Note: the PDK is modified. The flow below ran on ASAP7 with modified .lib files, in which the cells' delays, pin capacitances and power were randomly rescaled. The results are therefore not those of the original ASAP7. The other PDK files (.lef, .gds, wire RC) are unchanged.

==> src/rtl/ddr_cmd_pkg.sv <==
// ddr_cmd_pkg
// Shared definitions for the DDR emulation command bus: width of the one-hot
// command vector, the bit position of each command, and the issuer FSM state
// encoding (also used by the chip-side decoders).
// Ports: none (package).

package ddr_cmd_pkg;

    localparam int CMD_WIDTH = 19;

    localparam int CMD_ACT  = 0;
    localparam int CMD_PRE  = 1;
    localparam int CMD_PREA = 2;
    localparam int CMD_RD   = 3;
    localparam int CMD_WR   = 4;
    localparam int CMD_REF  = 5;

    typedef enum logic [3:0] {
        ST_IDLE,
        ST_PRE,
        ST_WAIT_RP,
        ST_ACT,
        ST_WAIT_RCD,
        ST_RW,
        ST_WAIT_BURST,
        ST_PREA,
        ST_WAIT_RP_ALL,
        ST_REF,
        ST_WAIT_RFC
    } ddr_state_e;

    function automatic int max4(input int a, input int b, input int c, input int d);
        int m;
        m = a;
        if (b > m) m = b;
        if (c > m) m = c;
        if (d > m) m = d;
        return m;
    endfunction

endpackage

==> src/rtl/ddr_cmd_issuer_if.sv <==
// ddr_cmd_issuer_if
// Request handshake between a traffic source and the command issuer.
// Ports (signals):
//   req_valid  request present
//   req_ready  request accepted when req_valid && req_ready at a rising edge
//   req_we     1 = write, 0 = read
//   req_addr   {row, ba, bg, column}
// Modports: master = request source, slave = issuer.

interface ddr_cmd_issuer_if #(
    parameter int AW = 31
) ();
    logic          req_valid;
    logic          req_ready;
    logic          req_we;
    logic [AW-1:0] req_addr;

    modport master (output req_valid, output req_we, output req_addr, input req_ready);
    modport slave  (input req_valid, input req_we, input req_addr, output req_ready);
endinterface

==> src/rtl/ddr_open_row_table.sv <==
// ddr_open_row_table
// One entry per bank (valid bit + open row). Combinational lookup of the
// incoming request, plus set (ACT), clear (PRE) and clear-all (PREA) updates.
// Ports:
//   clk, rst_n                clock, asynchronous active-low reset
//   lk_idx_i, lk_row_i        bank index and row to look up
//   lk_valid_o, lk_hit_o      bank has an open row / open row matches
//   wr_idx_i                  bank index for set/clear
//   set_en_i, set_row_i       mark bank open with the given row
//   clr_en_i                  close bank wr_idx_i
//   clr_all_i                 close every bank

module ddr_open_row_table #(
    parameter int IDX_W = 4,
    parameter int ROW_W = 17
) (
    input  logic             clk,
    input  logic             rst_n,
    input  logic [IDX_W-1:0] lk_idx_i,
    input  logic [ROW_W-1:0] lk_row_i,
    output logic             lk_valid_o,
    output logic             lk_hit_o,
    input  logic [IDX_W-1:0] wr_idx_i,
    input  logic             set_en_i,
    input  logic [ROW_W-1:0] set_row_i,
    input  logic             clr_en_i,
    input  logic             clr_all_i
);
    localparam int N = 2**IDX_W;

    logic [N-1:0]     valid_q;
    logic [ROW_W-1:0] row_q [N];

    assign lk_valid_o = valid_q[lk_idx_i];
    assign lk_hit_o   = valid_q[lk_idx_i] && (row_q[lk_idx_i] == lk_row_i);

    always_ff @(posedge clk or negedge rst_n) begin
        if (!rst_n) begin
            valid_q <= '0;
            for (int i = 0; i < N; i++) row_q[i] <= '0;
        end else begin
            if (clr_all_i) begin
                valid_q <= '0;
            end else if (clr_en_i) begin
                valid_q[wr_idx_i] <= 1'b0;
            end else if (set_en_i) begin
                valid_q[wr_idx_i] <= 1'b1;
                row_q[wr_idx_i]   <= set_row_i;
            end
        end
    end

endmodule

==> src/rtl/ddr_cmd_issuer.sv <==
// ddr_cmd_issuer
// Issues PRE/ACT/RD/WR sequences for single-burst requests, tracking the open
// row of each bank. tRP, tRCD and burst spacing come from one down-counter.
// Optional periodic refresh (PREA + REF) is built when REFRESH_EN is defined.
// Ports:
//   clk, reset_n  clock, asynchronous active-low reset
//   halt          freeze: no state/counter/table update, commands forced 0
//   req           request handshake (slave modport)
//   commands      one-hot command, 0 = NOP
//   bg, ba        bank group / bank of the current sequence
//   row, column   row for ACT / column for RD-WR (hold last driven value)
//   busy          FSM not in IDLE
//
// state          | meaning
// ST_IDLE        | ready for a request (or start a pending refresh)
// ST_PRE         | close the conflicting row in the target bank
// ST_WAIT_RP     | tRP after PRE
// ST_ACT         | open the requested row
// ST_WAIT_RCD    | tRCD after ACT
// ST_RW          | issue RD or WR
// ST_WAIT_BURST  | burst spacing before the next request
// ST_PREA        | close all banks ahead of refresh
// ST_WAIT_RP_ALL | tRP after PREA
// ST_REF         | refresh
// ST_WAIT_RFC    | tRFC after REF

module ddr_cmd_issuer
    import ddr_cmd_pkg::*;
#(
    parameter int BGWIDTH   = 2,
    parameter int BAWIDTH   = 2,
    parameter int ADDRWIDTH = 17,
    parameter int COLWIDTH  = 10,
    parameter int BL        = 8,
    parameter int TRCD      = 4,
    parameter int TRP       = 4,
    parameter int TREFI     = 3120,
    parameter int TRFC      = 88
) (
    input  logic                 clk,
    input  logic                 reset_n,
    input  logic                 halt,
    ddr_cmd_issuer_if.slave      req,
    output logic [CMD_WIDTH-1:0] commands,
    output logic [BGWIDTH-1:0]   bg,
    output logic [BAWIDTH-1:0]   ba,
    output logic [ADDRWIDTH-1:0] row,
    output logic [COLWIDTH-1:0]  column,
    output logic                 busy
);
    localparam int TBURST = BL / 2;
    localparam int IDX_W  = BGWIDTH + BAWIDTH;
    localparam int CNT_W  = $clog2(max4(TRCD, TRP, TBURST, TRFC) + 1);

    localparam logic [CNT_W-1:0] LD_RP    = CNT_W'(TRP - 1);
    localparam logic [CNT_W-1:0] LD_RCD   = CNT_W'(TRCD - 1);
    localparam logic [CNT_W-1:0] LD_BURST = CNT_W'(TBURST - 1);
    localparam logic [CNT_W-1:0] CNT_ONE  = CNT_W'(1);

    logic [COLWIDTH-1:0]  in_col;
    logic [BGWIDTH-1:0]   in_bg;
    logic [BAWIDTH-1:0]   in_ba;
    logic [ADDRWIDTH-1:0] in_row;

    assign in_col = req.req_addr[COLWIDTH-1:0];
    assign in_bg  = req.req_addr[COLWIDTH +: BGWIDTH];
    assign in_ba  = req.req_addr[COLWIDTH+BGWIDTH +: BAWIDTH];
    assign in_row = req.req_addr[COLWIDTH+BGWIDTH+BAWIDTH +: ADDRWIDTH];

    ddr_state_e           state_q, state_d;
    logic [CNT_W-1:0]     cnt_q, cnt_d;
    logic                 lat_we_q;
    logic [BGWIDTH-1:0]   lat_bg_q;
    logic [BAWIDTH-1:0]   lat_ba_q;
    logic [ADDRWIDTH-1:0] lat_row_q, row_q;
    logic [COLWIDTH-1:0]  lat_col_q, col_q;
    // Keeps req_ready low until the first edge after reset release.
    logic                 out_en_q;

    logic accept, ready_c, rw_fire;
    logic tbl_set, tbl_clr, tbl_clr_all;
    logic lk_valid, lk_hit;
    logic refresh_pending;
    logic [CMD_WIDTH-1:0] cmd_c;

`ifdef REFRESH_EN
    localparam int                REFI_W  = $clog2(TREFI + 1);
    localparam logic [REFI_W-1:0] LD_REFI = REFI_W'(TREFI - 1);
    localparam logic [CNT_W-1:0]  LD_RFC  = CNT_W'(TRFC - 1);

    logic [REFI_W-1:0] refi_cnt_q;
    logic              ref_pend_q;
    logic              ref_clr;

    always_ff @(posedge clk or negedge reset_n) begin
        if (!reset_n) begin
            refi_cnt_q <= LD_REFI;
            ref_pend_q <= 1'b0;
        end else if (!halt) begin
            if (ref_clr) ref_pend_q <= 1'b0;
            if (refi_cnt_q == '0) begin
                refi_cnt_q <= LD_REFI;
                ref_pend_q <= 1'b1;
            end else begin
                refi_cnt_q <= refi_cnt_q - REFI_W'(1);
            end
        end
    end

    assign refresh_pending = ref_pend_q;
`else
    logic unused_refresh_params;
    assign unused_refresh_params = (TREFI == 0);
    assign refresh_pending       = 1'b0;
`endif

    ddr_open_row_table #(
        .IDX_W (IDX_W),
        .ROW_W (ADDRWIDTH)
    ) u_table (
        .clk        (clk),
        .rst_n      (reset_n),
        .lk_idx_i   ({in_bg, in_ba}),
        .lk_row_i   (in_row),
        .lk_valid_o (lk_valid),
        .lk_hit_o   (lk_hit),
        .wr_idx_i   ({lat_bg_q, lat_ba_q}),
        .set_en_i   (tbl_set),
        .set_row_i  (lat_row_q),
        .clr_en_i   (tbl_clr),
        .clr_all_i  (tbl_clr_all)
    );

    // Wait states exit on the edge where the counter reaches zero; a load
    // value of zero skips the wait state entirely.
    always_comb begin
        state_d     = state_q;
        cnt_d       = cnt_q;
        cmd_c       = '0;
        ready_c     = 1'b0;
        accept      = 1'b0;
        rw_fire     = 1'b0;
        tbl_set     = 1'b0;
        tbl_clr     = 1'b0;
        tbl_clr_all = 1'b0;
`ifdef REFRESH_EN
        ref_clr     = 1'b0;
`endif
        if (!halt) begin
            case (state_q)
                ST_IDLE: begin
                    ready_c = out_en_q && !refresh_pending;
                    if (refresh_pending) begin
                        state_d = ST_PREA;
                    end else if (req.req_valid && out_en_q) begin
                        accept = 1'b1;
                        if (lk_hit)        state_d = ST_RW;
                        else if (lk_valid) state_d = ST_PRE;
                        else               state_d = ST_ACT;
                    end
                end
                ST_PRE: begin
                    cmd_c[CMD_PRE] = 1'b1;
                    tbl_clr        = 1'b1;
                    cnt_d          = LD_RP;
                    state_d        = (LD_RP == '0) ? ST_ACT : ST_WAIT_RP;
                end
                ST_WAIT_RP: begin
                    cnt_d = cnt_q - CNT_ONE;
                    if (cnt_q == CNT_ONE) state_d = ST_ACT;
                end
                ST_ACT: begin
                    cmd_c[CMD_ACT] = 1'b1;
                    tbl_set        = 1'b1;
                    cnt_d          = LD_RCD;
                    state_d        = (LD_RCD == '0) ? ST_RW : ST_WAIT_RCD;
                end
                ST_WAIT_RCD: begin
                    cnt_d = cnt_q - CNT_ONE;
                    if (cnt_q == CNT_ONE) state_d = ST_RW;
                end
                ST_RW: begin
                    if (lat_we_q) cmd_c[CMD_WR] = 1'b1;
                    else          cmd_c[CMD_RD] = 1'b1;
                    rw_fire = 1'b1;
                    cnt_d   = LD_BURST;
                    state_d = (LD_BURST == '0) ? ST_IDLE : ST_WAIT_BURST;
                end
                ST_WAIT_BURST: begin
                    cnt_d = cnt_q - CNT_ONE;
                    if (cnt_q == CNT_ONE) state_d = ST_IDLE;
                end
`ifdef REFRESH_EN
                ST_PREA: begin
                    cmd_c[CMD_PREA] = 1'b1;
                    tbl_clr_all     = 1'b1;
                    cnt_d           = LD_RP;
                    state_d         = (LD_RP == '0) ? ST_REF : ST_WAIT_RP_ALL;
                end
                ST_WAIT_RP_ALL: begin
                    cnt_d = cnt_q - CNT_ONE;
                    if (cnt_q == CNT_ONE) state_d = ST_REF;
                end
                ST_REF: begin
                    cmd_c[CMD_REF] = 1'b1;
                    ref_clr        = 1'b1;
                    cnt_d          = LD_RFC;
                    state_d        = (LD_RFC == '0) ? ST_IDLE : ST_WAIT_RFC;
                end
                ST_WAIT_RFC: begin
                    cnt_d = cnt_q - CNT_ONE;
                    if (cnt_q == CNT_ONE) state_d = ST_IDLE;
                end
`endif
                default: state_d = ST_IDLE;
            endcase
        end
    end

    always_ff @(posedge clk or negedge reset_n) begin
        if (!reset_n) begin
            state_q   <= ST_IDLE;
            cnt_q     <= '0;
            out_en_q  <= 1'b0;
            lat_we_q  <= 1'b0;
            lat_bg_q  <= '0;
            lat_ba_q  <= '0;
            lat_row_q <= '0;
            lat_col_q <= '0;
            row_q     <= '0;
            col_q     <= '0;
        end else begin
            state_q  <= state_d;
            cnt_q    <= cnt_d;
            out_en_q <= 1'b1;
            if (accept) begin
                lat_we_q  <= req.req_we;
                lat_bg_q  <= in_bg;
                lat_ba_q  <= in_ba;
                lat_row_q <= in_row;
                lat_col_q <= in_col;
            end
            if (tbl_set) row_q <= lat_row_q;
            if (rw_fire) col_q <= lat_col_q;
        end
    end

    assign req.req_ready = ready_c;
    assign commands      = cmd_c;
    assign bg            = lat_bg_q;
    assign ba            = lat_ba_q;
    // Show the latched row/column during their command cycle, then hold it.
    assign row           = (state_q == ST_ACT) ? lat_row_q : row_q;
    assign column        = (state_q == ST_RW)  ? lat_col_q : col_q;
    assign busy          = (state_q != ST_IDLE);

endmodule

==> src/flat_wrapper.sv <==
// flat-port wrapper written by rule: the top's interface ports become plain ports
module ddr_cmd_issuer_flat import ddr_cmd_pkg::*;
#(
    parameter int BGWIDTH   = 2,
    parameter int BAWIDTH   = 2,
    parameter int ADDRWIDTH = 17,
    parameter int COLWIDTH  = 10,
    parameter int BL        = 8,
    parameter int TRCD      = 4,
    parameter int TRP       = 4,
    parameter int TREFI     = 3120,
    parameter int TRFC      = 88
)
  (clk, reset_n, halt, commands, bg, ba, row, column, busy, req_req_valid, req_req_we, req_req_addr, req_req_ready);
  ddr_cmd_issuer_if #(.AW((31))) req_i ();
  input  logic clk;
  input  logic reset_n;
  input  logic halt;
  output logic [CMD_WIDTH-1:0] commands;
  output logic [BGWIDTH-1:0] bg;
  output logic [BAWIDTH-1:0] ba;
  output logic [ADDRWIDTH-1:0] row;
  output logic [COLWIDTH-1:0] column;
  output logic busy;
  input wire logic [$bits(req_i.req_valid)-1:0] req_req_valid;
  input wire logic [$bits(req_i.req_we)-1:0] req_req_we;
  input wire logic [$bits(req_i.req_addr)-1:0] req_req_addr;
  output wire logic [$bits(req_i.req_ready)-1:0] req_req_ready;
  assign req_i.req_valid = req_req_valid;
  assign req_i.req_we = req_req_we;
  assign req_i.req_addr = req_req_addr;
  assign req_req_ready = req_i.req_ready;
  ddr_cmd_issuer #(.BGWIDTH(BGWIDTH), .BAWIDTH(BAWIDTH), .ADDRWIDTH(ADDRWIDTH), .COLWIDTH(COLWIDTH), .BL(BL), .TRCD(TRCD), .TRP(TRP), .TREFI(TREFI), .TRFC(TRFC)) u_core (.clk(clk), .reset_n(reset_n), .halt(halt), .req(req_i), .commands(commands), .bg(bg), .ba(ba), .row(row), .column(column), .busy(busy));
endmodule
==> config.mk <==
export PLATFORM = asap7
export DESIGN_NAME = ddr_cmd_issuer_flat
export DESIGN_NICKNAME = d
export VERILOG_FILES = /design/src/rtl/ddr_cmd_pkg.sv /design/src/rtl/ddr_cmd_issuer_if.sv /design/src/rtl/ddr_open_row_table.sv /design/src/rtl/ddr_cmd_issuer.sv /design/src/flat_wrapper.sv
export SDC_FILE = /design/constraint.sdc
export NUM_CORES = 1
export LEC_CHECK = 0
export BUFFER_PORTS_ARGS = -buffer_cell BUFx2_ASAP7_75t_R
export CAP_MARGIN = 20
export CORE_MARGIN = 0.5
export CORE_UTILIZATION = 25
export CORNER = WC
export CTS_CLUSTER_DIAMETER = 40
export CTS_CLUSTER_SIZE = 30
export DETAILED_ROUTE_END_ITERATION = 6
export GPL_ROUTABILITY_DRIVEN = 0
export PLACE_DENSITY = 0.47
export REMOVE_ABC_BUFFERS = 1
export SLEW_MARGIN = 20
export SYNTH_ARGS = -nofsm -noshare
export SYNTH_HDL_FRONTEND = slang
export SYNTH_SLANG_ARGS = --single-unit
export WC_NLDM_LIB_FILES = /design/modified/asap7sc7p5t_AO_RVT_SS_nldm_211120.lib /design/modified/asap7sc7p5t_INVBUF_RVT_SS_nldm_220122.lib /design/modified/asap7sc7p5t_OA_RVT_SS_nldm_211120.lib /design/modified/asap7sc7p5t_SIMPLE_RVT_SS_nldm_211120.lib /design/modified/asap7sc7p5t_SEQ_RVT_SS_nldm_220123.lib
==> constraint.sdc <==
# times in ps, capacitances in fF
create_clock -name clk -period 520 [get_ports clk]
set_input_delay 0 -clock clk [delete_from_list [all_inputs] [get_ports clk]]
set_output_delay 0 -clock clk [all_outputs]
set_load 10 [all_outputs]
==> asap7_excerpts/config.mk <==
# Some lines of asap7/config.mk
# The design's config.mk overrides what is set with ?=.
export DONT_USE_CELLS          = *x1p*_ASAP7* *xp*_ASAP7*
export DONT_USE_CELLS          += SDF* ICG*
export IO_PLACER_H             ?= M4
export IO_PLACER_V             ?= M5
export PLACE_DENSITY ?= 0.60
export MIN_ROUTING_LAYER       ?= M2
export MIN_CLK_ROUTING_LAYER   ?= M4
export MAX_ROUTING_LAYER       ?= M7
==> asap7_excerpts/tech.lef <==
# Some lines of asap7/lef/asap7_tech_1x_201209.lef
LAYER M1
  TYPE ROUTING ;
  DIRECTION VERTICAL ;
  PITCH 0.036 ;
  WIDTH 0.018 ;
END M1
LAYER M2
  TYPE ROUTING ;
  DIRECTION HORIZONTAL ;
  WIDTH 0.018 ;
  PITCH 0.045 0.036 ;
END M2
LAYER M3
  TYPE ROUTING ;
  DIRECTION VERTICAL ;
  PITCH 0.036 ;
  WIDTH 0.018 ;
END M3
LAYER M4
  TYPE ROUTING ;
  DIRECTION HORIZONTAL ;
  PITCH 0.048 ;
  WIDTH 0.024 ;
END M4
LAYER M5
  TYPE ROUTING ;
  DIRECTION VERTICAL ;
  PITCH 0.048 ;
  WIDTH 0.024 ;
END M5
LAYER M6
  TYPE ROUTING ;
  DIRECTION HORIZONTAL ;
  PITCH 0.064 ;
  WIDTH 0.032 ;
END M6
LAYER M7
  TYPE ROUTING ;
  DIRECTION VERTICAL ;
  PITCH 0.064 ;
  WIDTH 0.032 ;
  TYPE ROUTING ;
  DIRECTION VERTICAL ;
END M7
# Some lines of asap7/lef/asap7sc7p5t_28_R_1x_220121a.lef
SITE asap7sc7p5t
  CLASS CORE ;
  SIZE 0.054 BY 0.270 ;
END asap7sc7p5t
==> asap7_excerpts/setRC.tcl <==
# Some lines of asap7/setRC.tcl
# Resistance in kohm and capacitance in fF, per um of wire. Final timing uses extracted values instead.
set_layer_rc -layer M2 -resistance 4.62311E-02 -capacitance 1.84542E-01
set_layer_rc -layer M3 -resistance 3.63251E-02 -capacitance 1.53955E-01
set_layer_rc -layer M4 -resistance 2.03083E-02 -capacitance 1.89434E-01
set_layer_rc -layer M5 -resistance 1.93005E-02 -capacitance 1.71593E-01
set_layer_rc -layer M6 -resistance 1.18619E-02 -capacitance 1.76146E-01
set_layer_rc -layer M7 -resistance 1.25311E-02 -capacitance 1.47030E-01
set_wire_rc -signal -resistance 3.23151E-02 -capacitance 1.73323E-01
set_wire_rc -clock -resistance 5.13971E-02 -capacitance 1.44549E-01
==> asap7_excerpts/modified/cells.lib <==
/* modified .lib: these are not the original PDK's values */
/* An excerpt, not the whole library; the values are the modified ones that the flow read. It holds,
   for a selection of cell families, the type with the most instances after synthesis of the first
   run. Some cells of the worst setup path after layout of the first run are included. Some of that
   path's arcs have their delay table, with only the index points near the path's slews and loads.
   Where several tables fit an arc's edges, the slowest sets its delay; tables that set no delay on
   this path are left out. Further tables are examples, with their first few index points only.
   Units and nominal conditions, the same in each file, are given once. Everything else is left out.
   */
/* /design/modified/asap7sc7p5t_AO_RVT_SS_nldm_211120.lib (modified) */
library (asap7sc7p5t_AO_RVT_SS_nldm_211120) {
  delay_model : table_lookup;
  capacitive_load_unit (1,ff);
  leakage_power_unit : "1pW";
  time_unit : "1ps";
  voltage_unit : "1V";
  nom_voltage : 0.63;
  lu_table_template (delay_template_7x7_x1) {
    variable_1 : input_net_transition;
    variable_2 : total_output_net_capacitance;
  }
  power_lut_template (power_template_7x7_x1) {
    variable_1 : input_transition_time;
    variable_2 : total_output_net_capacitance;
  }
  cell (AOI21x1_ASAP7_75t_R) {
    area : 0.11664;
    leakage_power () {
      value : 1157.61;
    }
    pin (Y) {
      direction : output;
      function : "(!A1 * !B) + (!A2 * !B)";
      timing () {
        related_pin : "B";
        timing_sense : negative_unate;
        timing_type : combinational;
        when : "(A1 * !A2)";
        cell_fall (delay_template_7x7_x1) {
          index_1 ("20, 40, 80");
          index_2 ("0.72, 1.44");
          values ( \
            "12.5147, 15.2454", \
            "16.8657, 20.5259", \
            "22.8193, 28.1367" \
          );
        }
      }
      internal_power () {
        related_pin : "B";
        when : "(!A1 * !A2)";
        rise_power (power_template_7x7_x1) {
          index_1 ("5, 10, 20");
          index_2 ("0.36, 0.72");
          values ( \
            "0.170554, 0.172643", \
            "0.167615, 0.168722", \
            "0.164223, 0.165313" \
          );
        }
      }
    }
    pin (A1) {
      direction : input;
      capacitance : 1.15298;
      rise_capacitance : 1.14331;
      fall_capacitance : 1.15298;
    }
    pin (A2) {
      direction : input;
      capacitance : 0.991594;
      rise_capacitance : 0.991594;
      fall_capacitance : 0.989075;
    }
    pin (B) {
      direction : input;
      capacitance : 1.19431;
      rise_capacitance : 1.19431;
      fall_capacitance : 1.19195;
    }
  }
}
/* /design/modified/asap7sc7p5t_INVBUF_RVT_SS_nldm_220122.lib (modified) */
library (asap7sc7p5t_INVBUF_RVT_SS_nldm_211120) {
  lu_table_template (delay_template_7x7_x1) {
    variable_1 : input_net_transition;
    variable_2 : total_output_net_capacitance;
  }
  cell (BUFx2_ASAP7_75t_R) {
    area : 0.0729;
    leakage_power () {
      value : 1867.04;
    }
    pin (Y) {
      direction : output;
      function : "A";
      timing () {
        related_pin : "A";
        timing_sense : positive_unate;
        timing_type : combinational;
        cell_fall (delay_template_7x7_x1) {
          index_1 ("40, 80, 160");
          index_2 ("1.44, 2.88, 5.76");
          values ( \
            "34.3907, 38.3951, 45.1623", \
            "43.934, 48.2039, 55.2314", \
            "56.4114, 61.1389, 68.5349" \
          );
        }
      }
    }
    pin (A) {
      direction : input;
      capacitance : 0.704035;
      rise_capacitance : 0.704035;
      fall_capacitance : 0.703861;
    }
  }
  cell (INVx1_ASAP7_75t_R) {
    area : 0.04374;
    leakage_power () {
      value : 417.223;
    }
    pin (Y) {
      direction : output;
      function : "!A";
      timing () {
        related_pin : "A";
        timing_sense : negative_unate;
        timing_type : combinational;
        cell_rise (delay_template_7x7_x1) {
          index_1 ("5, 10");
          index_2 ("0.72, 1.44");
          values ( \
            "8.34627, 12.2836", \
            "9.83262, 13.7971" \
          );
        }
      }
    }
    pin (A) {
      direction : input;
      capacitance : 0.694519;
      rise_capacitance : 0.694519;
      fall_capacitance : 0.693734;
    }
  }
}
/* /design/modified/asap7sc7p5t_OA_RVT_SS_nldm_211120.lib (modified) */
library (asap7sc7p5t_OA_RVT_SS_nldm_211120) {
  lu_table_template (delay_template_7x7_x1) {
    variable_1 : input_net_transition;
    variable_2 : total_output_net_capacitance;
  }
  cell (OA211x2_ASAP7_75t_R) {
    area : 0.11664;
    leakage_power () {
      value : 1144.81;
    }
    pin (Y) {
      direction : output;
      function : "(A1 * B * C) + (A2 * B * C)";
      timing () {
        related_pin : "A1";
        timing_sense : positive_unate;
        timing_type : combinational;
        cell_rise (delay_template_7x7_x1) {
          index_1 ("5, 10, 20");
          index_2 ("1.44, 2.88");
          values ( \
            "40.8606, 47.9071", \
            "42.3591, 49.3883", \
            "45.5573, 52.607" \
          );
        }
      }
    }
    pin (A1) {
      direction : input;
      capacitance : 0.493245;
      rise_capacitance : 0.490559;
      fall_capacitance : 0.493245;
    }
    pin (A2) {
      direction : input;
      capacitance : 0.524729;
      rise_capacitance : 0.524729;
      fall_capacitance : 0.524239;
    }
    pin (B) {
      direction : input;
      capacitance : 0.397787;
      rise_capacitance : 0.397787;
      fall_capacitance : 0.392329;
    }
    pin (C) {
      direction : input;
      capacitance : 0.40892;
      rise_capacitance : 0.40892;
      fall_capacitance : 0.401413;
    }
  }
}
/* /design/modified/asap7sc7p5t_SIMPLE_RVT_SS_nldm_211120.lib (modified) */
library (asap7sc7p5t_SIMPLE_RVT_SS_nldm_211120) {
  lu_table_template (delay_template_7x7_x1) {
    variable_1 : input_net_transition;
    variable_2 : total_output_net_capacitance;
  }
  power_lut_template (power_template_7x7_x1) {
    variable_1 : input_transition_time;
    variable_2 : total_output_net_capacitance;
  }
  cell (AND2x2_ASAP7_75t_R) {
    area : 0.08748;
    leakage_power () {
      value : 2190.71;
    }
    pin (Y) {
      direction : output;
      function : "(A * B)";
      timing () {
        related_pin : "B";
        timing_sense : positive_unate;
        timing_type : combinational;
        cell_rise (delay_template_7x7_x1) {
          index_1 ("40, 80");
          index_2 ("5.76, 11.52, 23.04");
          values ( \
            "48.764, 65.5499, 98.6013", \
            "57.2834, 74.1431, 107.156" \
          );
        }
      }
    }
    pin (A) {
      direction : input;
      capacitance : 0.639919;
      rise_capacitance : 0.639919;
      fall_capacitance : 0.62513;
    }
    pin (B) {
      direction : input;
      capacitance : 0.701255;
      rise_capacitance : 0.70054;
      fall_capacitance : 0.701255;
    }
  }
  cell (AND3x1_ASAP7_75t_R) {
    area : 0.08748;
    pin (Y) {
      direction : output;
      function : "(A * B * C)";
      timing () {
        related_pin : "B";
        timing_sense : positive_unate;
        timing_type : combinational;
        cell_rise (delay_template_7x7_x1) {
          index_1 ("80, 160, 320");
          index_2 ("0.72, 1.44");
          values ( \
            "44.2536, 49.6733", \
            "54.402, 60.0169", \
            "69.2422, 75.3597" \
          );
        }
      }
      timing () {
        related_pin : "C";
        timing_sense : positive_unate;
        timing_type : combinational;
        cell_rise (delay_template_7x7_x1) {
          index_1 ("80, 160");
          index_2 ("2.88, 5.76");
          values ( \
            "56.8663, 73.9381", \
            "65.6018, 82.8123" \
          );
        }
      }
    }
    pin (A) {
      direction : input;
      capacitance : 0.784595;
      rise_capacitance : 0.782276;
      fall_capacitance : 0.784595;
    }
    pin (B) {
      direction : input;
      capacitance : 0.73092;
      rise_capacitance : 0.73092;
      fall_capacitance : 0.717837;
    }
    pin (C) {
      direction : input;
      capacitance : 0.72979;
      rise_capacitance : 0.72979;
      fall_capacitance : 0.714179;
    }
  }
  cell (NAND2x1_ASAP7_75t_R) {
    area : 0.08748;
    leakage_power () {
      value : 601.741;
    }
    pin (Y) {
      direction : output;
      function : "(!A) + (!B)";
      timing () {
        related_pin : "A";
        timing_sense : negative_unate;
        timing_type : combinational;
        cell_rise (delay_template_7x7_x1) {
          index_1 ("5, 10, 20");
          index_2 ("0.72, 1.44, 2.88");
          values ( \
            "9.35964, 12.3275, 18.138", \
            "10.3877, 13.381, 19.2157", \
            "12.5998, 15.5749, 21.4098" \
          );
        }
      }
      internal_power () {
        related_pin : "B";
        rise_power (power_template_7x7_x1) {
          index_1 ("5, 10");
          index_2 ("0.72, 1.44");
          values ( \
            "0.188897, 0.194806", \
            "0.181139, 0.188538" \
          );
        }
      }
    }
    pin (A) {
      direction : input;
      capacitance : 1.01739;
      rise_capacitance : 1.01739;
      fall_capacitance : 0.981662;
    }
    pin (B) {
      direction : input;
      capacitance : 1.01689;
      rise_capacitance : 1.01679;
      fall_capacitance : 1.01689;
    }
  }
  cell (NOR2x1_ASAP7_75t_R) {
    area : 0.08748;
    leakage_power () {
      value : 1082.02;
    }
    pin (Y) {
      direction : output;
      function : "(!A * !B)";
      timing () {
        related_pin : "A";
        timing_sense : negative_unate;
        timing_type : combinational;
        cell_rise (delay_template_7x7_x1) {
          index_1 ("10, 20");
          index_2 ("1.44, 2.88, 5.76, 11.52");
          values ( \
            "18.8431, 27.433, 44.4855, 78.5096", \
            "21.5033, 30.1455, 47.2047, 81.2494" \
          );
        }
      }
    }
    pin (A) {
      direction : input;
      capacitance : 1.33509;
      rise_capacitance : 1.29659;
      fall_capacitance : 1.33509;
    }
    pin (B) {
      direction : input;
      capacitance : 1.35703;
      rise_capacitance : 1.35703;
      fall_capacitance : 1.35458;
    }
  }
  cell (OR3x1_ASAP7_75t_R) {
    area : 0.08748;
    leakage_power () {
      value : 1009.46;
    }
    pin (Y) {
      direction : output;
      function : "(A) + (B) + (C)";
      timing () {
        related_pin : "A";
        timing_sense : positive_unate;
        timing_type : combinational;
        cell_rise (delay_template_7x7_x1) {
          index_1 ("5, 10");
          index_2 ("0.72, 1.44");
          values ( \
            "16.1707, 20.2673", \
            "17.6366, 21.7534" \
          );
        }
      }
    }
    pin (A) {
      direction : input;
      capacitance : 0.719424;
      rise_capacitance : 0.719424;
      fall_capacitance : 0.718455;
    }
    pin (B) {
      direction : input;
      capacitance : 0.669283;
      rise_capacitance : 0.660645;
      fall_capacitance : 0.669283;
    }
    pin (C) {
      direction : input;
      capacitance : 0.669965;
      rise_capacitance : 0.658262;
      fall_capacitance : 0.669965;
    }
  }
  cell (TIEHIx1_ASAP7_75t_R) {
    area : 0.04374;
    leakage_power () {
      value : 1.18495;
    }
    pin (H) {
      direction : output;
      function : "1";
    }
  }
  cell (XNOR2x2_ASAP7_75t_R) {
    area : 0.16038;
    leakage_power () {
      value : 2722.37;
    }
    pin (Y) {
      direction : output;
      function : "(A * B) + (!A * !B)";
      timing () {
        related_pin : "A";
        timing_sense : positive_unate;
        timing_type : combinational;
        when : "B";
        cell_rise (delay_template_7x7_x1) {
          index_1 ("5, 10");
          index_2 ("1.44, 2.88");
          values ( \
            "25.7807, 30.5386", \
            "26.8506, 31.6102" \
          );
        }
      }
    }
    pin (A) {
      direction : input;
      capacitance : 1.01948;
      rise_capacitance : 1.01856;
      fall_capacitance : 1.01948;
    }
    pin (B) {
      direction : input;
      capacitance : 0.970434;
      rise_capacitance : 0.970434;
      fall_capacitance : 0.874222;
    }
  }
}
/* /design/modified/asap7sc7p5t_SEQ_RVT_SS_nldm_220123.lib (modified) */
library (asap7sc7p5t_SEQ_RVT_SS_nldm_220123) {
  lu_table_template (delay_template_7x7) {
    variable_1 : input_net_transition;
    variable_2 : total_output_net_capacitance;
  }
  power_lut_template (passive_power_template_7x1) {
    variable_1 : input_transition_time;
  }
  cell (DFFASRHQNx1_ASAP7_75t_R) {
    area : 0.37908;
    leakage_power () {
      value : 3764.13;
    }
    pin (QN) {
      direction : output;
      function : "IQN";
      timing () {
        related_pin : "CLK";
        timing_sense : non_unate;
        timing_type : rising_edge;
        cell_fall (delay_template_7x7) {
          index_1 ("20, 40");
          index_2 ("0.72, 1.44, 2.88");
          values ( \
            "90.173, 99.9912, 114.905", \
            "97.4235, 107.241, 122.164" \
          );
        }
      }
    }
    pin (CLK) {
      direction : input;
      capacitance : 0.538138;
      rise_capacitance : 0.538138;
      fall_capacitance : 0.537411;
      internal_power () {
        when : "(!D * !RESETN * !SETN * !QN)";
        rise_power (passive_power_template_7x1) {
          index_1 ("5, 10, 20");
          values ( \
            "0.201655, 0.200161, 0.197796" \
          );
        }
      }
    }
    pin (D) {
      direction : input;
      capacitance : 0.654486;
      rise_capacitance : 0.654486;
      fall_capacitance : 0.646899;
    }
    pin (RESETN) {
      direction : input;
      capacitance : 0.872991;
      rise_capacitance : 0.872991;
      fall_capacitance : 0.869322;
    }
    pin (SETN) {
      direction : input;
      capacitance : 1.27275;
      rise_capacitance : 1.27275;
      fall_capacitance : 1.27212;
    }
    ff (IQN,IQNN) {
      clear : "!SETN";
      clocked_on : "CLK";
      next_state : "!D";
      preset : "!RESETN";
    }
  }
}
(results with the modified .lib)
Word-level counts from Yosys, hierarchy flattened:

Index checks and enable logic that the tools add are counted.

* bits in registers: 359
* logic and storage cells: 104

* bitwise logic cells: 7
* $add $sub $neg: 1
* muxes and demuxes: 38
* equal/unequal tests: 12
* order comparisons: 6
* reduce and logical (&&, ||, !) cells: 13

Operators by type and width (count)
* $bwmux W272: 1
* $bmux W17 S4: 1
* $demux W17 S4: 1
* $mux W17: 4
* $mux W16: 2
* $pmux W4 S7: 1
* $mux W4: 5
* $eq A17 B17 Y1: 1
* $and A16 B16 Y16: 1
* $not A16 Y16: 1
* $or A16 B16 Y16: 1
* $mux W1: 15
* $pmux W7 S2: 1
* $eq A4 B3 Y1 const B: 3
* $ge A5 B5 Y1 const B: 2
* $lt A4 B5 Y1 const B: 2
* $mux W10: 1
* $not A4 Y5: 2
* $eq A4 B2 Y1 const B: 2
* $mux W2: 4
* $ne A2 B1 Y1 const B: 4
* $eq A7 B1 Y1 const B: 1
* $sub A7 B1 Y7 const B: 1
* $reduce_or A3 Y1: 2
* other kinds (12): 18

Logic depth before layout (Yosys ltp):

Gate-level depths: netlist of the first run.

* depth after elaboration: 9
* depth in mapped cells: 11
* gate-level depth less buffers: 8

Cells and area by module:

A second synthesis of the first run with hierarchy kept.

* cells, all modules: 1980
* area total of the unflattened synthesis: 280.738 um2

Modules (own cells, without submodules)
* ddr_open_row_table: area each 225.961 um2, sequential area each 109.175 um2, cells each 1600, times used 1
* ddr_cmd_issuer: area each 54.777 um2, sequential area each 26.536 um2, cells each 380, times used 1

Worst setup path after synthesis of the first run:

No wires, ideal clock.

* path type: register to register
* start: register u_core.state_q[0]
* end: register u_core.state_q[2]
* period minus slack after synthesis: 522.4 ps
* arrival time: 487.2 ps
* slack: -2.4 ps
* buffers on the path: 1
* stages on the path, launching flop included: 10
* required time: 484.7 ps
* cells stage by stage: DFFASRHQNx1 -> BUFx2 -> NAND3x1 -> OR3x1 -> INVx1 -> AND2x2 -> OA211x2 -> AND4x1 -> AND5x1 -> AO21x2

* cells in the longest elaborated chain, start to end: 3
* elaborated cells between the ends (all ways): 13

Ends and longest elaborated chain
* start: declaration: line ddr_cmd_issuer.sv:70 `ddr_state_e state_q, state_d;`
* start signal: assignment: line ddr_cmd_issuer.sv:233 `state_q <= state_d;`
* $eq A4 B3 Y1 (tied with other cells): line ddr_cmd_issuer.sv:150 `case (state_q)`
* $ne A2 B1 Y1 (no line)
* $reduce_and A5 Y1 (no line)

Parallel ways exist; a longest one is shown, timed or not.
A chain may end at the register's enable or synchronous reset.

Final worst setup path of the first run:

* start: register u_core.state_q[0]
* end: register u_core.u_table.row_q[239] (netlist name)

* cells in the longest elaborated chain, start to end: 5
* elaborated cells between the ends (all ways): 8

Ends and longest elaborated chain
* $eq A4 B1 Y1: line ddr_cmd_issuer.sv:150
* $mux W1: line ddr_cmd_issuer.sv:150
* $mux W1: line ddr_cmd_issuer.sv:149 `if (!halt) begin`
* $not A1 Y1 (no line)
* $reduce_and A2 Y1 (no line) *
* end signal: indexed assignment: line ddr_open_row_table.sv:48 `row_q[wr_idx_i] <= set_row_i;`
* end: declaration: line ddr_open_row_table.sv:32 `logic [ROW_W-1:0] row_q [N];`

Mark *: on every way between the ends. The rest lies on a longest branch, timed or not.

Cells and area after synthesis of the first run, for the excerpt's cell types:

Cells by type
* DFFASRHQNx1: count 358, area of all instances 135.711 um2
* AOI21x1: count 281, area of all instances 32.776 um2
* NAND2x1: count 254, area of all instances 22.220 um2
* BUFx2: count 171, area of all instances 12.466 um2
* AND2x2: count 159, area of all instances 13.909 um2
* AND3x1: count 159, area of all instances 13.909 um2
* INVx1: count 120, area of all instances 5.249 um2
* OA211x2: count 105, area of all instances 12.247 um2
* NOR2x1: count 51, area of all instances 4.461 um2
* OR3x1: count 45, area of all instances 3.937 um2
* XNOR2x2: count 6, area of all instances 0.962 um2
* TIEHIx1: count 1, area of all instances 0.044 um2
* types not in the excerpt (29): count 287, area of all instances 30.778 um2
* total: count 1997, area of all instances 288.669 um2

Slew, load and delay along the final worst setup path of the first run:

Extracted parasitics: loads include the wires, and delays are computed at the effective capacitance, not at the whole load.

* path type: register to register
* launch clock arrival: 114.0 ps

Arcs
* DFFASRHQNx1: timing arc CLK->QN, transitions rise->fall, input wire delay 0.0 ps, slew at the input 28.7 ps, load capacitance 1.70 fF, cell delay 105.8 ps
* BUFx2: timing arc A->Y, transitions fall->fall, input wire delay 0.1 ps, slew at the input 50.1 ps, load capacitance 1.50 fF, cell delay 36.9 ps
* NOR2x1: timing arc A->Y, transitions fall->rise, input wire delay 0.1 ps, slew at the input 13.9 ps, load capacitance 5.65 fF, cell delay 44.7 ps
* AND3x1: timing arc C->Y, transitions rise->rise, input wire delay 0.6 ps, slew at the input 83.5 ps, load capacitance 3.91 fF, cell delay 63.1 ps
* AND2x2: timing arc B->Y, transitions rise->rise, input wire delay 0.5 ps, slew at the input 59.6 ps, load capacitance 8.57 fF, cell delay 60.3 ps
* BUFx2: timing arc A->Y, transitions rise->rise, input wire delay 1.9 ps, slew at the input 64.2 ps, load capacitance 22.53 fF, cell delay 91.5 ps
* AND3x1: timing arc B->Y, transitions rise->rise, input wire delay 12.7 ps, slew at the input 157.5 ps, load capacitance 1.25 fF, cell delay 58.1 ps
* AOI21x1: timing arc B->Y, transitions rise->fall, input wire delay 0.1 ps, slew at the input 27.0 ps, load capacitance 1.05 fF, cell delay 15.4 ps

* arrival time: 605.8 ps
* required time: 621.9 ps
* slack: 16.1 ps

(results with the modified .lib)
==> results.py, run 1 <==
metrics = {
    "global_routing": {
        "grt_pass1_wl_mm": 12.2,
        "grt_pass1_vias": 18700,
        "overflow": 0,
        "grt_max_degree": 86,
        "track_usage_pct": 8.17,
    },
    "floorplan": {
        "dieWidth_um": 35.0,
        "ios": 88,
        "core_sq_mm": 0.00114,
        "initial_core_util_pct": 25.2,
        "dieArea_sq_mm": 0.00122,
        "die_h_um": 35.0,
        "fp-row-count": 125,
    },
    "setup_path": {
        "crit_arrival_ps": 606,
        "slowest_delay_ps": 106,
        "crit_path_start_kind": "register",
        "slowest_stage": "DFFASRHQNx1",
        "startpoint": "u_core.state_q[0]",
        "critPathKind": "register to register",
        "reg2reg_from": "u_core.state_q[0]",
        "endpoint_kind": "register",
        "crit_required_ps": 622,
        "path_cells": "BUFx2, NOR2x1, AND3x1, AND2x2, BUFx2, AND3x1, AOI21x1",
        "r2r_cells": 7,
        "cp_max_fo": 18,
    },
    "pwr": {
        "seqPwrFrac_pct": 46.2,
        "p_leak_nw": 2930,
        "pwr-share-comb_pct": 18.7,
        "p_per_area_mw_per_mm2": 3430,
        "pwr-share-clk_pct": 35.1,
        "irDropWorstVdd_v": 0.00201,
        "fin_total_pwr_mw": 1.14,
        "swShare_pct": 34.1,
        "p_switching_mw": 0.390,
        "internal_power_mw": 0.751,
    },
    "sta": {
        "post-route-min-period_ps": 504,
        "hold_violations": 0,
        "post-route-period-util_pct": 96.9,
        "rsz0062_at_grt": "false",
        "tightest_slew_ps": 238,
        "skew_ps": 14.8,
        "setup_viol_count_final": 0,
        "drv_slew": 0,
        "fmax_mhz": 1980,
        "relSlewSlack_pct": 25.6,
    },
    "drt": {
        "avgRoutedWirePerCell_um": 2.97,
        "via_count": 21400,
        "dr.pass1.iters": 4,
        "drtIter0Drc": 442,
        "drc": 0,
        "drt-total-wl_mm": 8.47,
        "antenna_left": 0,
        "avgViaCountPerCell": 7.50,
    },
    "logic_synthesis": {
        "synth_comb_area_leader": "compound AO/OA/AOI/OAI gates",
        "synth_compound_area_share_pct": 23.3,
        "synth_common_cells": "358 x DFFASRHQNx1, 281 x AOI21x1, 254 x NAND2x1",
        "synth-seq-area-share_pct": 47.0,
        "synth_fa_ha_area_share_pct": 0,
        "synth_cell_type_count": 41,
        "synth_area_sq_um": 289,
        "synth_xor_area_share_pct": 0.444,
        "syn_avg_cell_area_sq_um": 0.145,
        "synth_top_flop_cell": "DFFASRHQNx1",
        "synth_top_area_share_pct": 47.0,
        "synth_cells": 1997,
        "yosysMostFrequentCell": "DFFASRHQNx1",
        "synth_top_area_cell": "DFFASRHQNx1",
        "ys_top_cells_by_area": "DFFASRHQNx1 47%, AOI21x1 11%, NAND2x1 7.7%",
        "yosys_register_bits": 358,
        "synthSimpleGateAreaFrac_pct": 22.2,
        "yosys_warnings": 1,
        "ys_async_sr_fraction_pct": 100,
    },
    "cells_and_area": {
        "instances_no_fill": 2850,
        "antennaDiodeCount": 0,
        "num-nets-final": 2573,
        "drive_above_1_share_pct": 30.1,
        "area_delta_synth_final_pct": 15.4,
    },
    "run_status": {
        "status": "finished, final reports clean",
    },
    "min_path": {
        "hp-class": "input pin to asynchronous set/reset pin",
    },
    "place": {
        "placed_cells": 2676,
        "dpl.hpwl_mm": 5.74,
        "port_buffers": 72,
    },
    "clock_network": {
        "tritoncts": "done",
        "cts_root_buf": "BUFx8",
        "cts-htree-levels": 1,
        "numCtsBuffers": 15,
        "cts.path.max_buffers": 3,
        "clock_latency_ps": 121,
        "clk_pin_slew_ps": 29,
        "clock-sinks": 358,
    },
    "flow_run": {
        "drv_cap": 0,
    },
}
## path summary, 6_finish.rpt
check                           slack [ps]                         to
worst min register to register          86  u_core.u_table.row_q[177]
worst min-delay path                     6  u_core.u_table.row_q[151]
min in group clk                         7        u_core.lat_row_q[9]
worst max-delay path                    16  u_core.u_table.row_q[239]
worst max register to register          16  u_core.u_table.row_q[239]
max in group asynchronous              282   u_core.u_table.row_q[81]
## final cells by class
type | instances | area, sq um
clock buffers | 16 | 4.55
tie cells | 374 | 16.4
inverters | 121 | 5.38
clock inverters | 1 | 0.321
flip-flops and latches | 358 | 136
repair buffers | 343 | 28.8
multi-input cells | 1324 | 133
well taps | 313 | 9.13
fillers | 5188 | 811
## power by group through the flow
stage	combinational, mW	sequential [mW]	clock (mW)
finish	0.214	0.528	0.401
global route	0.223	0.529	0.423
CTS	0.210	0.530	0.408
detailed placement	0.193	0.542	0
global placement	0.192	0.542	0
floorplan	0.120	0.547	0
## state kept, by name, indices dropped and copies added, names as in the netlist
name / count
u_core.u_table.row_q: 272
u_core.lat_row_q: 17
u_core.row_q: 17
u_core.u_table.valid_q: 16
u_core.col_q: 10
u_core.lat_col_q: 10
u_core.cnt_q: 7
u_core.state_q: 3
u_core.ba: 2
u_core.bg: 2
u_core.lat_we_q: 1
u_core.out_en_q: 1
## critical path, delay by kind of cell, from the launching register on
family | cells | cell delay, ps
and+or+nand+nor | 4 | 226
AOI/OAI and AO/OA | 1 | 15
DFF | 1 | 106
buffers and inverters | 2 | 128
## cell usage in the layout (no fill, tap or decap), types with 8 or more instances in the layout
cell / n
AND3x1: 159
BUFx6f: 16
AO33x2: 17
BUFx5: 8
OR2x2: 25
TIELOx1: 15
TIEHIx1: 359
OA21x2: 74
NOR2x1: 51
NAND2x1: 253
DFFASRHQNx1: 358
AOI21x1: 281
BUFx3: 43
OR3x1: 45
OR4x1: 12
BUFx2: 263
AND2x2: 159
BUFx16f: 12
OA211x2: 105
AND4x1: 9
OAI21x1: 17
INVx1: 116
AO21x1: 75
## per-stage QoR
stage | hold slack (ps) | TNS (ps) | area [sq um] | util, % | setup WS (ps)
2_1_floorplan | -29.7 | -39827 | 290 | - | -326
3_3_place_gp | 23.6 | 0 | 315 | 27.6 | 29.2
3_5_place_dp | 27.0 | 0 | 315 | 27.6 | 29.1
4_1_cts | 3.90 | 0 | 332 | 29.0 | 0.0371
5_1_grt | 4.77 | 0 | 333 | 29.1 | 0.699
6_report | 5.72 | 0 | 333 | 29.1 | 16.1
## per-layer routing
metal	vias to the layer above	track usage, %	wire, um
M1	7422	-	-
M2	12700	20.6	3550
M3	1145	17.0	4210
M4	62	1.32	625
M5	0	0.630	88
M6	0	0	0
M7	-	0	0
## timing repair
item | CTS | global route
setup buffers | 3 | 1
setup endpoints to repair | 30 | 24
hold buffers | 147 | 1
endpoints found under the hold margin | 210 | 3
## cell families (layout without fill, tap and decap cells)
kind of cell    Yosys count  count (layout)
simple gates            724             724
compound gates          592             592
flops                   358             358
buf+inv                 313             481
xor+xnor                  8               8
other cells               2             374
Note: power is estimated with default switching activity, not from simulation.
==> run 2: changes to the inputs <==
==> constraint.sdc (replaced) <==
# times in ps, capacitances in fF
create_clock -name clk -period 520 [get_ports clk]
set_input_delay 78 -clock clk [delete_from_list [all_inputs] [get_ports clk]]
set_output_delay 78 -clock clk [all_outputs]
set_load 10 [all_outputs]
(results with the modified .lib)
==> results.py, run 2 (synthesis gave the netlist of run 1 again) <==
metrics = {
    "setup_path": {
        "r2r_cells": 7,
        "endpoint_kind": "output port",
        "r2r_slack_ps": 14,
        "r2r_end": "u_core.u_table.row_q[155]",
        "crit_required_ps": 442,
        "reg2reg_from": "u_core.state_q[0]",
        "crit_arrival_ps": 462,
        "cp_max_fo": 16,
        "crit_path_start_kind": "register",
        "critPathKind": "register to output port",
    },
    "run_status": {
        "violations": "setup timing",
        "status": "finished with violations",
    },
    "clock_network": {
        "tritoncts": "done",
        "numCtsBuffers": 15,
        "cts.path.max_buffers": 3,
        "cts-htree-levels": 1,
        "clk_pin_slew_ps": 28,
        "clock-sinks": 358,
        "cts_root_buf": "BUFx8",
        "clock_latency_ps": 119,
    },
    "cells_and_area": {
        "largest_reg_flops": 272,
        "final_util_pct": 29.1,
        "layout_commonest_cell": "TIEHIx1",
        "top_regs": "u_core.u_table.row_q: 272 flops, u_core.lat_row_q: 17 flops, u_core.row_q: 17 flops",
        "num-nets-final": 2517,
        "instances_no_fill": 2794,
        "area_delta_synth_final_pct": 15.3,
        "fin_area_sq_um": 333,
        "top_register": "u_core.u_table.row_q",
        "drive_above_1_share_pct": 28.7,
        "antennaDiodeCount": 0,
        "final.fill_count": 5209,
        "layout_common_cells": "359 x TIEHIx1, 358 x DFFASRHQNx1, 281 x AOI21x1, 252 x NAND2x1, 164 x BUFx2",
    },
    "global_routing": {
        "track_usage_pct": 8.20,
        "grt_pass1_wl_mm": 12.2,
        "grt_pass1_vias": 18500,
        "overflow": 0,
        "grt_max_degree": 89,
    },
    "sta": {
        "hold_slack_ps": 8.53,
        "finalWorstSetupSlack_ps": -20.3,
        "setup_viol_count_final": 29,
        "post-route-min-period_ps": 540,
        "setup_tns_ps": -405,
        "tightest_slew_ps": 229,
        "relSlewSlack_pct": 28.5,
        "hold_violations": 0,
        "rsz0062_at_grt": "true",
        "post-route-period-util_pct": 104,
        "drv_slew": 0,
        "skew_ps": 16.0,
        "fmax_mhz": 1850,
    },
    "place": {
        "placed_cells": 2723,
        "dpl.hpwl_mm": 5.94,
        "port_buffers": 72,
        "place_ws_ps": -19.8,
        "place_area_sq_um": 320,
    },
    "drt": {
        "avgViaCountPerCell": 7.64,
        "drt-total-wl_mm": 8.53,
        "avgRoutedWirePerCell_um": 3.05,
        "drtIter0Drc": 412,
        "via_count": 21400,
        "drc": 0,
        "antenna_left": 0,
        "dr.pass1.iters": 4,
    },
    "pwr": {
        "fin_total_pwr_mw": 1.15,
        "p_leak_nw": 3040,
        "swShare_pct": 34.3,
        "internal_power_mw": 0.750,
        "p_switching_mw": 0.393,
        "seqPwrFrac_pct": 45.9,
        "pwr-share-comb_pct": 18.9,
        "irDropWorstVdd_v": 0.00202,
        "p_per_area_mw_per_mm2": 3440,
        "pwr-share-clk_pct": 35.2,
    },
    "floorplan": {
        "dieArea_sq_mm": 0.00122,
        "core_sq_mm": 0.00114,
        "ios": 88,
        "dieWidth_um": 35.0,
        "fp-row-count": 125,
        "initial_core_util_pct": 25.2,
        "die_h_um": 35.0,
    },
    "flow_run": {
        "drv_cap": 0,
    },
    "min_path": {
        "hp-class": "input pin to register",
        "hold_end": "u_core.lat_col_q[6]",
        "worstHoldPathCells": 3,
        "hp-start": "req_req_addr[6]",
    },
}
-- run 2: layer usage --
layer	wire length (um)	GRT usage, %	vias up
M1	-	-	7310
M2	3550	20.8	12800
M3	4220	16.9	1138
M4	661	1.50	73
M5	95	0.637	0
M6	0	0	0
M7	0	0	-
-- run 2: worst max path at each step --
stage                 startpoint                        end  slack, ps  cells after the start
3_3_place_gp    req_req_addr[13]          u_core.state_q[2]        -20                     11
5_1_grt        u_core.state_q[0]                    row[11]        -40                      6
4_1_cts        u_core.state_q[0]                    row[15]        -23                      6
3_5_place_dp    req_req_addr[13]          u_core.state_q[2]        -20                     11
6_report       u_core.state_q[0]                     row[1]        -20                      6
2_1_floorplan       u_core.bg[1]  u_core.u_table.row_q[100]       -326                      5
-- run 2: power by group through the flow --
stage	logic, mW	clock network, mW	registers (mW)
2_1_floorplan	0.120	0	0.547
3_3_place_gp	0.203	0	0.539
3_5_place_dp	0.204	0	0.539
4_1_cts	0.213	0.409	0.527
5_1_grt	0.225	0.426	0.527
6_report	0.216	0.404	0.526
-- run 2: critical path: stages (launching register included) --
cell,delay [ps]
DFFASRHQNx1,122
INVx1,36
AND3x1,45
BUFx10,37
AND2x2,39
AOI21x1,14
BUFx3,41
-- run 2: timing repair --
action | 4_1_cts | 5_1_grt
hold buffers | 33 | 4
endpoints found under the hold margin | 51 | 4
endpoints found under the setup margin | 30 | 75
cloned | 2 | 1
resized for setup | 97 | 9
setup buffers | 10 | 2
pin swaps | 0 | 0
-- run 2: cell type report --
| cell class | count | area (sq um) | area share [%] |
|---|---|---|---|
| inverters | 121 | 5.41 | 1.63 |
| well taps | 313 | 9.13 | 2.74 |
| clock inverters | 1 | 0.321 | 0.0964 |
| flip-flops and latches | 358 | 136 | 40.8 |
| repair buffers | 286 | 27.6 | 8.30 |
| tie cells | 374 | 16.4 | 4.92 |
| multi-input cells | 1324 | 134 | 40.2 |
| repair inverters | 1 | 0.0437 | 0.0131 |
| clock buffers | 16 | 4.55 | 1.37 |
==> run 3: changes to the inputs <==
Settings changed: MAX_ROUTING_LAYER set to M5.
(results with the modified .lib)
==> results.py, run 3 (synthesis gave the netlist of run 1 again) <==
metrics = {
    "run_status": {
        "status": "finished with violations",
        "violations": "setup timing",
    },
    "setup_path": {
        "r2r_slack_ps": -10,
        "path_cells": "BUFx3, AND3x4, BUFx12f, AND2x4, AOI21x1, BUFx6f",
        "cp_max_fo": 8,
        "endpoint_kind": "output port",
        "critPathKind": "register to output port",
        "crit_end": "row[11]",
        "r2r_cells": 12,
        "slowest_delay_ps": 123,
        "reg2reg_from": "u_core.state_q[2]",
        "crit_required_ps": 442,
        "startpoint": "u_core.state_q[2]",
        "slowest_stage": "DFFASRHQNx1",
        "crit_arrival_ps": 465,
        "r2r_end": "u_core.state_q[2]",
        "crit_path_start_kind": "register",
    },
    "global_routing": {
        "grt_pass1_vias": 18700,
        "track_usage_pct": 10.9,
        "grt_pass1_wl_mm": 12.5,
        "overflow": 0,
        "grt_max_degree": 140,
    },
    "clock_network": {
        "cts.path.max_buffers": 3,
        "clock-sinks": 358,
        "tritoncts": "done",
        "cts-htree-levels": 1,
        "clk_pin_slew_ps": 32,
        "cts_root_buf": "BUFx8",
        "numCtsBuffers": 15,
        "clock_latency_ps": 125,
    },
    "cells_and_area": {
        "top_regs": "u_core.u_table.row_q: 272 flops, u_core.lat_row_q: 17 flops, u_core.row_q: 17 flops",
        "largest_reg_flops": 272,
        "final.fill_count": 5143,
        "top_register": "u_core.u_table.row_q",
        "num-nets-final": 2528,
        "area_delta_synth_final_pct": 17.2,
        "antennaDiodeCount": 0,
        "final_util_pct": 29.6,
        "layout_common_cells": "359 x TIEHIx1, 358 x DFFASRHQNx1, 281 x AOI21x1, 252 x NAND2x1, 160 x BUFx2",
        "layout_commonest_cell": "TIEHIx1",
        "drive_above_1_share_pct": 29.7,
    },
    "pwr": {
        "fin_total_pwr_mw": 1.15,
        "p_per_area_mw_per_mm2": 3400,
        "irDropWorstVdd_v": 0.00207,
        "p_leak_nw": 3230,
    },
    "floorplan": {
        "core_sq_mm": 0.00114,
        "die_h_um": 35.0,
        "dieWidth_um": 35.0,
        "ios": 88,
        "initial_core_util_pct": 25.2,
        "fp-row-count": 125,
        "dieArea_sq_mm": 0.00122,
    },
    "sta": {
        "rsz0062_at_grt": "true",
        "drv_slew": 0,
        "skew_ps": 17.1,
        "hold_slack_ps": 5.53,
        "tightest_slew_ps": 219,
        "hold_violations": 0,
        "fmax_mhz": 1840,
        "setup_viol_count_final": 29,
        "relSlewSlack_pct": 31.6,
        "post-route-period-util_pct": 104,
        "post-route-min-period_ps": 543,
        "finalWorstSetupSlack_ps": -22.8,
    },
    "drt": {
        "avgViaCountPerCell": 7.62,
        "via_count": 21400,
        "drt-total-wl_mm": 8.68,
        "drc": 0,
        "drtIter0Drc": 560,
        "avgRoutedWirePerCell_um": 3.09,
        "antenna_left": 0,
        "dr.pass1.iters": 4,
    },
    "min_path": {
        "hp-class": "input pin to register",
    },
    "flow_run": {
        "drv_cap": 0,
    },
    "place": {
        "dpl.hpwl_mm": 5.97,
        "port_buffers": 72,
    },
}
run 3: power breakdown:
| group | leakage [nW] | switching (mW) | internal (mW) | total, mW |
|---|---|---|---|---|
| Clock | 98.8 | 0.247 | 0.156 | 0.403 |
| Sequential | 977 | 0.0130 | 0.512 | 0.526 |
| Combinational | 2150 | 0.133 | 0.0847 | 0.220 |
| Total | 3230 | 0.393 | 0.753 | 1.15 |
run 3: how the worst min path moves through the flow:
stage | endpoint | from | slack [ps] | depth (start not counted)
2_1_floorplan | u_core.ba[0] | reset_n | 48 | 0
3_3_place_gp | u_core.u_table.row_q[34] | u_core.u_table.row_q[34] | 87 | 1
3_5_place_dp | u_core.u_table.row_q[110] | u_core.u_table.row_q[110] | 88 | 1
4_1_cts | u_core.lat_col_q[3] | req_req_addr[3] | 0.4 | 3
5_1_grt | u_core.lat_row_q[10] | req_req_addr[24] | 0.09 | 3
6_report | u_core.lat_row_q[4] | req_req_addr[18] | 6 | 3
run 3: area by class of cell:
type | count | area (sq um) | area share (%)
inverter | 121 | 5.48 | 1.62
multi-input combinational | 1324 | 135 | 39.9
clock inverter | 1 | 0.321 | 0.0948
timing repair buffer | 298 | 31.8 | 9.39
tie | 374 | 16.4 | 4.84
sequential | 358 | 136 | 40.1
clock buffer | 16 | 4.55 | 1.35
tap | 313 | 9.13 | 2.70
run 3: worst max-delay path, delay by kind of cell (launching register included):
kind | cells | cell delay (ps)
compound gates | 1 | 20
buf+inv | 3 | 107
simple gates | 2 | 79
flops | 1 | 123
run 3: metal layers:
layer | global-route usage, % | wire length [um]
M4 | 1.33 | 641
M5 | 0.825 | 125
M3 | 17.1 | 4250
M7 | - | 0
M2 | 21.4 | 3660
M6 | - | 0
run 3: metrics by stage:
stage	std cells	TNS, ps	worst slack [ps]	instance area [sq um]
6_report	2805	-407	-22.8	338
5_1_grt	2805	-867	-38.4	338
4_1_cts	2794	-521	-25.9	333
3_5_place_dp	2725	-41.7	-27.5	321
3_3_place_gp	2725	-47.3	-30.3	321
2_1_floorplan	2177	-39891	-326	290
run 3: what timing repair did:
| item | 4_1_cts | 5_1_grt |
|---|---|---|
| hold buffers | 36 | 1 |
| endpoints found under the hold margin | 51 | 1 |
| pin swaps | 0 | 6 |
| setup buffers | 12 | 6 |
| endpoints found under the setup margin | 31 | 90 |
| gates cloned | 4 | 2 |
| gates resized for setup | 132 | 65 |
